File: src/rtl/core_run_sequencer.sv
// core_run_sequencer
//   Host-side initiator for a processor start/done handshake. A run request
//   holds the core in reset, pulses start, then counts RUN cycles until a
//   debounced done or a watchdog timeout, and returns a cycle-count/status
//   response.
//
// Ports:
//   clk          system clock, rising edge
//   reset        synchronous active-low reset (0 = reset)
//   req_valid    host requests a run
//   req_ready    request can be accepted (IDLE only, combinational)
//   core_reset   active-high reset to the processor
//   core_start   start strobe to the processor
//   core_done    processor done/halt indication
//   rsp_valid    run result available
//   rsp_ready    host accepts result
//   rsp_cycles   RUN cycles counted, including the qualifying cycle
//   rsp_timeout  run ended by watchdog
//
// Optional feature (macro RUN_SEQ_ABORT_EN):
//   abort        forces the current run to REPORT (RUN state only)
//   rsp_aborted  run ended by abort
module core_run_sequencer #(
    parameter int RST_CYCLES   = 2,
    parameter int START_CYCLES = 1,
    parameter int DONE_STABLE  = 2,
    parameter int CNT_W        = 16,
    parameter int TIMEOUT      = 4095
) (
    input  logic             clk,
    input  logic             reset,
    input  logic             req_valid,
    output logic             req_ready,
    output logic             core_reset,
    output logic             core_start,
    input  logic             core_done,
    output logic             rsp_valid,
    input  logic             rsp_ready,
    output logic [CNT_W-1:0] rsp_cycles,
    output logic             rsp_timeout
`ifdef RUN_SEQ_ABORT_EN
    ,
    input  logic             abort,
    output logic             rsp_aborted
`endif
);

    localparam int PH_MAX = (RST_CYCLES > START_CYCLES) ? RST_CYCLES : START_CYCLES;
    localparam int PH_W   = (PH_MAX > 1) ? $clog2(PH_MAX) : 1;
    localparam int ST_W   = $clog2(DONE_STABLE + 1);

    typedef enum logic [2:0] {
        S_IDLE,
        S_RST,
        S_START,
        S_RUN,
        S_REPORT
    } state_t;

    state_t           state;
    logic [PH_W-1:0]  phase;
    logic [CNT_W-1:0] cnt;
    logic [ST_W-1:0]  stable;

    logic [CNT_W-1:0] cnt_next;
    logic [ST_W-1:0]  stable_next;
    logic             qualify;
    logic             hit_timeout;

    assign req_ready = (state == S_IDLE);

    // cnt holds the number of completed RUN cycles, so cnt_next is the
    // index k of the cycle currently being evaluated (first RUN cycle is 1).
    // The stable counter never exceeds DONE_STABLE because reaching it
    // leaves RUN.
    always_comb begin
        cnt_next    = cnt + CNT_W'(1);
        stable_next = core_done ? (stable + ST_W'(1)) : '0;
        qualify     = (stable_next == ST_W'(DONE_STABLE));
        hit_timeout = (cnt_next == CNT_W'(TIMEOUT));
    end

    always_ff @(posedge clk) begin
        if (!reset) begin
            state       <= S_IDLE;
            phase       <= '0;
            cnt         <= '0;
            stable      <= '0;
            core_reset  <= 1'b1;
            core_start  <= 1'b0;
            rsp_valid   <= 1'b0;
            rsp_cycles  <= '0;
            rsp_timeout <= 1'b0;
`ifdef RUN_SEQ_ABORT_EN
            rsp_aborted <= 1'b0;
`endif
        end else begin
            case (state)
                S_IDLE: begin
                    if (req_valid) begin
                        state      <= S_RST;
                        phase      <= '0;
                        core_reset <= 1'b1;
                        core_start <= 1'b0;
                    end
                end
                S_RST: begin
                    if (phase == PH_W'(RST_CYCLES - 1)) begin
                        state      <= S_START;
                        phase      <= '0;
                        core_reset <= 1'b0;
                        core_start <= 1'b1;
                    end else begin
                        phase <= phase + PH_W'(1);
                    end
                end
                S_START: begin
                    if (phase == PH_W'(START_CYCLES - 1)) begin
                        state      <= S_RUN;
                        phase      <= '0;
                        core_start <= 1'b0;
                        cnt        <= '0;
                        stable     <= '0;
                    end else begin
                        phase <= phase + PH_W'(1);
                    end
                end
                S_RUN: begin
                    cnt    <= cnt_next;
                    stable <= stable_next;
                    // Priority: qualify > abort > timeout.
                    if (qualify) begin
                        state       <= S_REPORT;
                        rsp_valid   <= 1'b1;
                        rsp_cycles  <= cnt_next;
                        rsp_timeout <= 1'b0;
`ifdef RUN_SEQ_ABORT_EN
                        rsp_aborted <= 1'b0;
                    end else if (abort) begin
                        state       <= S_REPORT;
                        rsp_valid   <= 1'b1;
                        rsp_cycles  <= cnt_next;
                        rsp_timeout <= 1'b0;
                        rsp_aborted <= 1'b1;
`endif
                    end else if (hit_timeout) begin
                        state       <= S_REPORT;
                        rsp_valid   <= 1'b1;
                        rsp_cycles  <= CNT_W'(TIMEOUT);
                        rsp_timeout <= 1'b1;
`ifdef RUN_SEQ_ABORT_EN
                        rsp_aborted <= 1'b0;
`endif
                    end
                end
                S_REPORT: begin
                    if (rsp_ready) begin
                        state     <= S_IDLE;
                        rsp_valid <= 1'b0;
                    end
                end
                default: state <= S_IDLE;
            endcase
        end
    end

endmodule

File: config.mk
export PLATFORM = ihp-sg13g2
export DESIGN_NAME = core_run_sequencer
export DESIGN_NICKNAME = d
export VERILOG_FILES = /design/src/rtl/core_run_sequencer.sv
export SDC_FILE = /design/constraint.sdc
export NUM_CORES = 1
export LEC_CHECK = 0
export ABC_AREA = 1
export BUFFER_PORTS_ARGS = -buffer_cell sg13g2_buf_2
export CAP_MARGIN = 10
export CORE_ASPECT_RATIO = 1.1
export CORE_MARGIN = 20
export CORE_UTILIZATION = 30
export CTS_BUF_LIST = sg13g2_buf_8
export DETAILED_ROUTE_END_ITERATION = 8
export GPL_TIMING_DRIVEN = 0
export PLACE_DENSITY = 0.45
export SYNTH_ARGS = -nofsm -noshare
export SYNTH_HDL_FRONTEND = slang
export SYNTH_SLANG_ARGS = --single-unit
File: constraint.sdc
create_clock -name clk -period 1.8 [get_ports clk]
set_input_delay 0 -clock clk [delete_from_list [all_inputs] [get_ports clk]]
set_output_delay 0 -clock clk [all_outputs]
set_load 0.02 [all_outputs]
==> results.toml, run 1 <==
[outcome]
status = "completed"

[final_layout]
final_net_count = 392
syn2layout_area_growth_pct = 33.2
design_area_um2 = 5300
utilization_pct = 41.3
drive_above_1_share_pct = 19.9
diodes = 0
multiInputGateArea_um2 = 1670
fill_cells = 823
regArea_um2 = 2060

[yosys]
synth-seq-cells = 42
yosys.area_share.simple_pct = 22.3
syn_area_um2 = 3980
yosysTopAreaCell = "dfrbpq_1"
muxShareOfSynthArea_pct = 0
avgSynthCellArea_um2 = 15.5
synth_compound_area_share_pct = 15.8
synthFlopType = "dfrbpq_1"
synthXorXnorAreaFrac_pct = 3.29
yosysSeqAreaShare_pct = 51.8
netlist-cell-type-count = 26
synth_warnings = 1
yosysTopAreaCellShare_pct = 51.8
synth_comb_area_leader = "simple AND/OR/NAND/NOR gates"
yosys-top-cells-count = "45 x nand2_1, 42 x dfrbpq_1, 34 x inv_1"
syn_inst = 256
synthTopCellsByArea = "dfrbpq_1 52%, nand2_1 8.2%, a21oi_1 5.9%"
yosysMostFrequentCell = "nand2_1"

[power_and_ir_drop]
p_seq_share_pct = 57.5
switching_power_mw = 0.526
power_per_cell_area_nw_per_um2 = 445
p_leak_nw = 491
p_total_mw = 2.36
clkPwrFrac_pct = 27.3
intPower_mw = 1.83
swShare_pct = 22.3
ir_worst_vdd_mv = 13.9
combPwrFrac_pct = 15.2

[worst_hold_path]
holdPathStages = 3
hold_path.class = "in -> reg"

[drt]
wl_metal3_mm = 3.60
metal2Wirelength_mm = 4.55
wl_metal4_um = 144
drt_wl_total_mm = 8.29
drt_iter0_markers = 86
drc_errors = 0
vias = 2018
first_pass_iters = 4
antenna_left = 0
via_per_inst = 5.16
routedWlPerCell_um = 21.2

[floorplanning]
start_util_pct = 31.0
ios = 26
dieArea_um2 = 24100
rows = 31
dieHeight_um = 161
die_w_um = 150
taps = 0
core_um2 = 12800

[timing]
drv_fanout = 0
fin_crit_sh_pct = 96.3
grt_setup_unrepaired = "yes"
fin_skew_ns = 0.00292
fmax_mhz = 577
tightestPinTransition_ns = 0.247
fin_tns_setup_ns = 0
setup_viol_count_final = 0
slew_violations = 0
hold_viol_final = 0
maxSlewHeadroom_pct = 90.1
finalCriticalPeriod_ns = 1.73

[clock_tree]
cts-buffers-inserted = 9
root_buffer = "buf_8"
cts_sinks = 42
clk_path_buf_depth = 2
clk_latency_ns = 0.18
cts_tree = "built"
clk_pin_slew_ns = 0.03
cts_max_level = 3
cts_hold_buf = 0

[worst_setup_path]
path_max_fanout = 8
end_kind = "flip-flop"
slowest_stage = "dfrbpq_2"
arrival_ns = 1.79
crit_path_start_kind = "flip-flop"
crit_chain = "nand2_2, buf_8, nor2_2, nand4_1, nor3_2, nand4_1, buf_4, nor3_2, nor2_2, nor2_2, nand2_2, nand2_2, nand2_2, buf_8, buf_16, buf_16, a21oi_2"
path_common_cell = "nand2_2"
critPathMaxStageDelay_ns = 0.19
required_ns = 1.86
worstSetupPathType = "reg -> reg"
r2r_cells = 17
ff2ff_setup_slack_ns = 0.07

[placement]
dp_hpwl_mm = 5.74
gp_congestion = 0.480
io_buffers = 25
place_area_um2 = 4580

[global_routing]
grt_pass1_vias = 2017
antenna_found_initial = 0
grt_max_degree = 9
gr-usage-all-layers_pct = 4.81
grt-ovfl-total = 0
grt_pass1_wl_mm = 12.4

[flow_run]
drv_cap = 0
==> worst max-delay path, delay by kind of cell (launching register included) <==
kind	cells	cell delay [ns]
AND/OR/NAND/NOR	11	0.92
AO/OA/AOI/OAI	1	0.05
flip-flops	1	0.19
buffers and inverters	5	0.45
==> cell type report <==
class / instances / share of cell area, %
buffer: 9 / 1.95
clock buffer: 9 / 4.01
clock inverter: 6 / 0.617
inverter: 34 / 3.53
multi-input combinational: 170 / 31.6
sequential: 42 / 39.0
tie: 42 / 5.76
timing repair buffer: 79 / 13.5
==> registers in the layout, summed over array words and instances, names as in the netlist <==
register	cells
cnt	16
rsp_cycles	16
state	3
stable	2
core_reset	1
core_start	1
phase	1
rsp_timeout	1
rsp_valid	1
==> logic make-up after synthesis <==
logic type	count (synthesis)
xor gates and xnor gates	9
buffers and inverters	43
other	1
AOI/OAI and AO/OA	59
and+or+nand+nor	102
DFF	42
==> cells in the final DEF, fill, tap and decap left out, types with 12 or more instances in the layout <==
cell       n
buf_2     27
dfrbpq_1  38
buf_1     55
nand2_1   41
tiehi     42
nor2_1    14
buf_8     12
a21oi_1   25
inv_1     39
==> path summary, 6_finish.rpt <==
check	from	end
max reg2reg	cnt[0]	rsp_cycles[10]
min reg2reg	rsp_timeout	rsp_timeout
min	core_done	stable[0]
max	cnt[0]	rsp_cycles[10]
==> repair_timing <==
item,CTS,global route
setup endpoints to repair,20,26
setup buffers,31,16
pin swaps,10,13
resized for setup,11,13
gates cloned,0,0
hold endpoints to repair,0,0
==> routing by layer <==
metal	share of wire [%]	vias to the layer above	GRT usage [%]
Metal1	-	1110	-
Metal2	55	873	12.2
Metal3	43	35	7.38
Metal4	1.7	0	0.151
Metal5	0	-	0
==> power by group through the flow <==
| stage | clock network, mW | registers (mW) | logic [mW] |
|---|---|---|---|
| floorplan | 0 | 1.37 | 0.230 |
| global placement | 0 | 1.37 | 0.338 |
| detailed placement | 0 | 1.37 | 0.350 |
| CTS | 0.667 | 1.35 | 0.359 |
| global route | 0.704 | 1.36 | 0.405 |
| finish | 0.644 | 1.35 | 0.358 |
==> stage by stage <==
stage	std cells	hold WS, ns	worst slack, ns
6_report	391	0.0109	0.0663
5_1_grt	391	0.0243	-0.0517
4_1_cts	379	0.00106	0.000382
3_5_place_dp	333	0.197	-0.565
3_3_place_gp	322	0.193	-0.214
2_1_floorplan	297	0.0930	0.169
Power figures use the tool's default switching activity.
==> inputs of run 2 (changes only) <==
--- a/config.mk
+++ b/config.mk
@@ -5,7 +5,6 @@
 export SDC_FILE = /design/constraint.sdc
 export NUM_CORES = 1
 export LEC_CHECK = 0
-export ABC_AREA = 1
 export BUFFER_PORTS_ARGS = -buffer_cell sg13g2_buf_2
 export CAP_MARGIN = 10
 export CORE_ASPECT_RATIO = 1.1
==> run 2 against run 1 <==
Sequential power decreased by 6%; critical path depth fell by 8; clock skew rose by 0.0019 ns; final area is 0.82% lower; critical path type unchanged; highest routed layer unchanged.
==> results.toml, run 2 <==
[worst_setup_path]
r2r_start = "cnt[8]"
path_max_fanout = 8
end_kind = "flip-flop"
worstSetupPathType = "reg -> reg"
slowest_stage = "nand4_1"
cp_top_family = "buffers and inverters"
arrival_ns = 1.69
r2r_end = "rsp_cycles[11]"
crit_path_start_kind = "flip-flop"
worstSetupStartpoint = "cnt[8]"
crit_chain = "buf_8, buf_1, nand4_1, nor4_2, nand4_1, buf_4, buf_4, buf_1, a221oi_1"
critPathMaxStageDelay_ns = 0.21
cp.depth = 9
crit_buf_inv = 5
ff2ff_setup_slack_ns = 0.14
required_ns = 1.83
r2r_cells = 9

[yosys]
synth_warnings = 1
yosysSeqAreaShare_pct = 47.8
synthTopCellsByArea = "dfrbpq_1 48%, a21oi_1 5.9%, nor2_1 5.6%"
syn_inst = 277
yosysTopAreaCellShare_pct = 47.8
yosysMostFrequentCell = "dfrbpq_1"
yosys-top-cells-count = "42 x dfrbpq_1, 33 x nor2_1, 28 x a21oi_1"
netlist-cell-type-count = 29
yosysTopAreaCell = "dfrbpq_1"
avgSynthCellArea_um2 = 15.6
synth-seq-cells = 42
syn_area_um2 = 4310
synthFlopType = "dfrbpq_1"

[drt]
wl_metal3_mm = 4.17
routedWlPerCell_um = 25.2
top_layer_used = "Metal4"
wl_metal4_um = 192
metal2Wirelength_mm = 5.22
drt_iter0_markers = 126
drt_wl_total_mm = 9.59
first_pass_iters = 4
drc_errors = 0
vias = 2200
antenna_left = 0
via_per_inst = 5.79

[clock_tree]
cts_max_level = 3
cts_tree = "built"
cts_sinks = 42
clk_latency_ns = 0.18
clk_pin_slew_ns = 0.03
cts_hold_buf = 0
cts-buffers-inserted = 9
root_buffer = "buf_8"
clk_path_buf_depth = 2

[global_routing]
antenna_found_initial = 0
grt_pass1_vias = 2203
gr-usage-all-layers_pct = 5.37
grt_max_degree = 9
grt_pass1_wl_mm = 15.0
grt-ovfl-total = 0

[power_and_ir_drop]
p_leak_nw = 542
p_seq_share_pct = 63.2
switching_power_mw = 0.336
ir_worst_vdd_mv = 13.2
intPower_mw = 1.68
swShare_pct = 16.7
power_per_cell_area_nw_per_um2 = 384
combPwrFrac_pct = 4.7
clkPwrFrac_pct = 32.1

[floorplanning]
dieHeight_um = 166
dieArea_um2 = 25600
die_w_um = 154
core_um2 = 13800
ios = 26
rows = 32
taps = 0
start_util_pct = 31.3

[final_layout]
regArea_um2 = 2060
largestRegisters = "cnt (16), rsp_cycles (16), state (3)"
mostFrequentLayoutCells = "42 x dfrbpq_1, 42 x tiehi, 38 x buf_1, 32 x nor2_1, 28 x a21oi_1"
utilization_pct = 38.2
multiInputGateArea_um2 = 1970
design_area_um2 = 5250
syn2layout_area_growth_pct = 21.9
final_net_count = 381
fill_cells = 923
drive_above_1_share_pct = 11.8
diodes = 0

[worst_hold_path]
holdPathStages = 3
hold_end = "rsp_cycles[13]"
min_from = "reset"
hold_path.class = "in -> reg"

[timing]
drv_fanout = 0
tightestPinTransition_ns = 0.375
maxSlewHeadroom_pct = 85.0
whs_ns = 0.0668
fin_ws_ns = 0.144
fmax_mhz = 604
fin_skew_ns = 0.00477
finalCriticalPeriod_ns = 1.66
slew_violations = 0
grt_setup_unrepaired = "no"
hold_viol_final = 0
fin_crit_sh_pct = 92.0
fin_tns_setup_ns = 0
setup_viol_count_final = 0

[flow_run]
drv_cap = 0

[placement]
dp_slack_ns = 0.0444
io_buffers = 25
gp_congestion = 0.466
place_area_um2 = 4960
dp_hpwl_mm = 7.31

[outcome]
status = "completed"
==> run 2: kinds of logic (layout without fill, tap and decap cells) <==
| logic type | after synthesis | after routing | synth area share (%) |
|---|---|---|---|
| AO/OA/AOI/OAI | 67 | 67 | 15.7 |
| XOR/XNOR | 13 | 13 | 4.38 |
| buffers and inverters | 33 | 95 | 6.70 |
| flip-flops | 42 | 42 | 47.8 |
| multiplexers | 1 | 1 | 0.421 |
| other | 1 | 42 | 0.168 |
| AND/OR/NAND/NOR | 120 | 120 | 24.9 |
==> run 2: how the worst max path moves through the flow <==
stage | endpoint | slack, ns
after global placement | rsp_cycles[11] | 0.34
final | rsp_cycles[11] | 0.14
after detailed placement | rsp_cycles[11] | 0.04
after floorplan | rsp_cycles[15] | 0.57
after CTS | rsp_cycles[11] | 0.03
after global routing | rsp_cycles[10] | 0.005
==> run 2: final cells by class <==
| class | count | area share (%) |
|---|---|---|
| Sequential cell | 42 | 39.2 |
| Multi-Input combinational cell | 201 | 37.5 |
| Timing Repair Buffer | 47 | 7.36 |
| Tie cell | 42 | 5.80 |
| Buffer | 23 | 4.46 |
| Clock buffer | 9 | 4.04 |
| Inverter | 10 | 1.04 |
| Clock inverter | 6 | 0.622 |
==> run 2: power by group through the flow <==
stage                     logic (mW)  registers, mW  clock network [mW]
after floorplan               0.0628           1.29                   0
after global placement        0.0906           1.29                   0
after detailed placement      0.0951           1.29                   0
after CTS                     0.0957           1.27               0.668
after global routing           0.109           1.27               0.713
final                         0.0953           1.27               0.647
==> run 2: per-stage QoR <==
step	cells	total power, mW
finish	380	2.02
floorplan	318	1.35
global route	380	2.10
CTS	375	2.04
global placement	343	1.38
detailed placement	360	1.38
==> run 2: repair_timing <==
item	4_1_cts	5_1_grt
setup buffers	0	5
gates resized for setup	0	2
setup endpoints to repair	0	10
==> run 2: tightest hold or removal path: stages <==
cell	delay [ns]
buf_2	0.07
nand2_1	0.07
o21ai_1	0.06
==> run 2: routing by layer <==
metal | up-vias | global-route usage, %
Metal5 | - | 0
Metal4 | 0 | 0
Metal1 | 1178 | -
Metal2 | 987 | 14.0
Metal3 | 35 | 8.13
==> inputs of run 3 (changes only) <==
--- a/config.mk
+++ b/config.mk
@@ -9,11 +9,11 @@
 export CAP_MARGIN = 10
 export CORE_ASPECT_RATIO = 1.1
 export CORE_MARGIN = 20
-export CORE_UTILIZATION = 30
+export CORE_UTILIZATION = 60
 export CTS_BUF_LIST = sg13g2_buf_8
 export DETAILED_ROUTE_END_ITERATION = 8
 export GPL_TIMING_DRIVEN = 0
-export PLACE_DENSITY = 0.45
+export PLACE_DENSITY = 0.81
 export SYNTH_ARGS = -nofsm -noshare
 export SYNTH_HDL_FRONTEND = slang
 export SYNTH_SLANG_ARGS = --single-unit
==> run 3 against run 2 <==
Count of clock-buffer cells in the layout stayed put; first-iteration DRC count is 22% lower; non-clock buffer count is 5 lower; wire length is 12% lower; final cell count is 1.3% lower; clock power is 3.4% lower; highest routed layer is now Metal5; clock skew is 0.0013 ns lower; power is 1.1% lower; core utilization is 40 points higher; critical path depth stayed put; sequential cell count stayed put.
==> results.toml, run 3 (synthesis results as in run 2) <==
[placement]
dp.cells = 360
dp_hpwl_mm = 6.61
dp_slack_ns = 0.0957
io_buffers = 25
place_area_um2 = 4960
gp_congestion = 0.469

[floorplanning]
core_um2 = 6710
rows = 22
die_w_um = 121
dieHeight_um = 129
dieArea_um2 = 15600
taps = 0
ios = 26
start_util_pct = 64.3

[global_routing]
gr-usage-all-layers_pct = 7.97
antenna_found_initial = 0
grt-ovfl-total = 0
grt_max_degree = 9
grt_pass1_wl_mm = 13.5
grt_pass1_vias = 2157

[timing]
maxSlewHeadroom_pct = 86.3
drv_fanout = 0
finalCriticalPeriod_ns = 1.69
hold_viol_final = 0
slew_violations = 0
tightestPinTransition_ns = 0.344
setup_viol_count_final = 0
fin_crit_sh_pct = 93.8
whs_ns = 0.0600
fin_ws_ns = 0.112
fin_tns_setup_ns = 0
fin_skew_ns = 0.00346
fmax_mhz = 593
grt_setup_unrepaired = "no"

[flow_run]
drv_cap = 0

[clock_tree]
cts_hold_buf = 0
cts_max_level = 3
cts_tree = "built"
cts_setup_buffers = 0
clk_pin_slew_ns = 0.03
cts_sinks = 42
cts-buffers-inserted = 9
clk_latency_ns = 0.17
clk_path_buf_depth = 2
root_buffer = "buf_8"

[worst_hold_path]
hold_path.class = "in -> reg"

[drt]
drc_errors = 0
drt_wl_total_mm = 8.48
vias = 2194
routedWlPerCell_um = 22.6
drt_iter0_markers = 98
first_pass_iters = 4
antenna_left = 0
via_per_inst = 5.85

[power_and_ir_drop]
p_total_mw = 2.00
p_leak_nw = 116
power_per_cell_area_nw_per_um2 = 383
ir_worst_vdd_mv = 4.37

[worst_setup_path]
cp_top_family = "simple AND/OR/NAND/NOR gates"
cp.depth = 9
slowest_stage = "nand4_1"
crit_path_start_kind = "flip-flop"
critPathMaxStageDelay_ns = 0.20
end_kind = "flip-flop"
critPathCapture = "rsp_cycles[2]"
arrival_ns = 1.71
ff2ff_setup_slack_ns = 0.11
path_max_fanout = 8
crit_buf_inv = 5
worstSetupPathType = "reg -> reg"
r2r_cells = 9
worstSetupStartpoint = "cnt[8]"
required_ns = 1.82
crit_chain = "buf_8, buf_1, nand4_1, nor4_2, nand4_1, buf_4, buf_4, buf_1, a221oi_1"
r2r_end = "rsp_cycles[2]"
r2r_start = "cnt[8]"

[final_layout]
diodes = 0
mostFrequentLayoutCells = "42 x dfrbpq_1, 42 x tiehi, 33 x buf_1, 32 x nor2_1, 28 x a21oi_1"
design_area_um2 = 5220
final_net_count = 376
utilization_pct = 77.8
drive_above_1_share_pct = 12.0
largestRegisters = "cnt (16), rsp_cycles (16), state (3)"
fin_cells = 375
syn2layout_area_growth_pct = 21.1

[outcome]
status = "completed"
## run 3: area by class of cell
class                      instances  area [µm²]
timing repair buffer              42         350
tie                               42         305
clock inverter                     6        32.7
multi-input combinational        201        1970
inverter                          10        54.4
clock buffer                       9         212
buffer                            23         234
sequential                        42        2060
fill                             321        1490
## run 3: repair_timing
action / 4_1_cts / 5_1_grt
endpoints found under the hold margin: 0 / 0
gates resized for setup: 0 / 2
endpoints found under the setup margin: 0 / 8
## run 3: worst min path at each step
| stage | from | to | cells after the start |
|---|---|---|---|
| floorplan | reset | rsp_cycles[13] | 2 |
| global placement | reset | rsp_cycles[13] | 3 |
| detailed placement | reset | rsp_cycles[13] | 3 |
| CTS | reset | rsp_cycles[13] | 3 |
| global route | reset | rsp_cycles[13] | 3 |
| finish | reset | rsp_cycles[13] | 3 |
## run 3: worst register-to-register path, stage by stage, from the launching register on
cell and delay (ns):
dfrbpq_1 0.19, buf_8 0.07, buf_1 0.14, nand4_1 0.20, nor4_2 0.20, nand4_1 0.19
buf_4 0.14, buf_4 0.09, buf_1 0.14, a221oi_1 0.18
## run 3: per-layer routing
layer | track usage (%) | share of wire (%) | wire, µm | vias up
Metal2 | 21.2 | 53 | 4490 | 970
Metal5 | 0 | 0.20 | 17 | -
Metal1 | - | - | - | 1167
Metal4 | 0 | 3.9 | 330 | 2
Metal3 | 11.8 | 43 | 3640 | 55
## run 3: power breakdown
group,switching (mW),internal [mW]
Combinational,0.0642,0.0314
Sequential,0.00287,1.27
Clock,0.248,0.377
Total,0.315,1.68
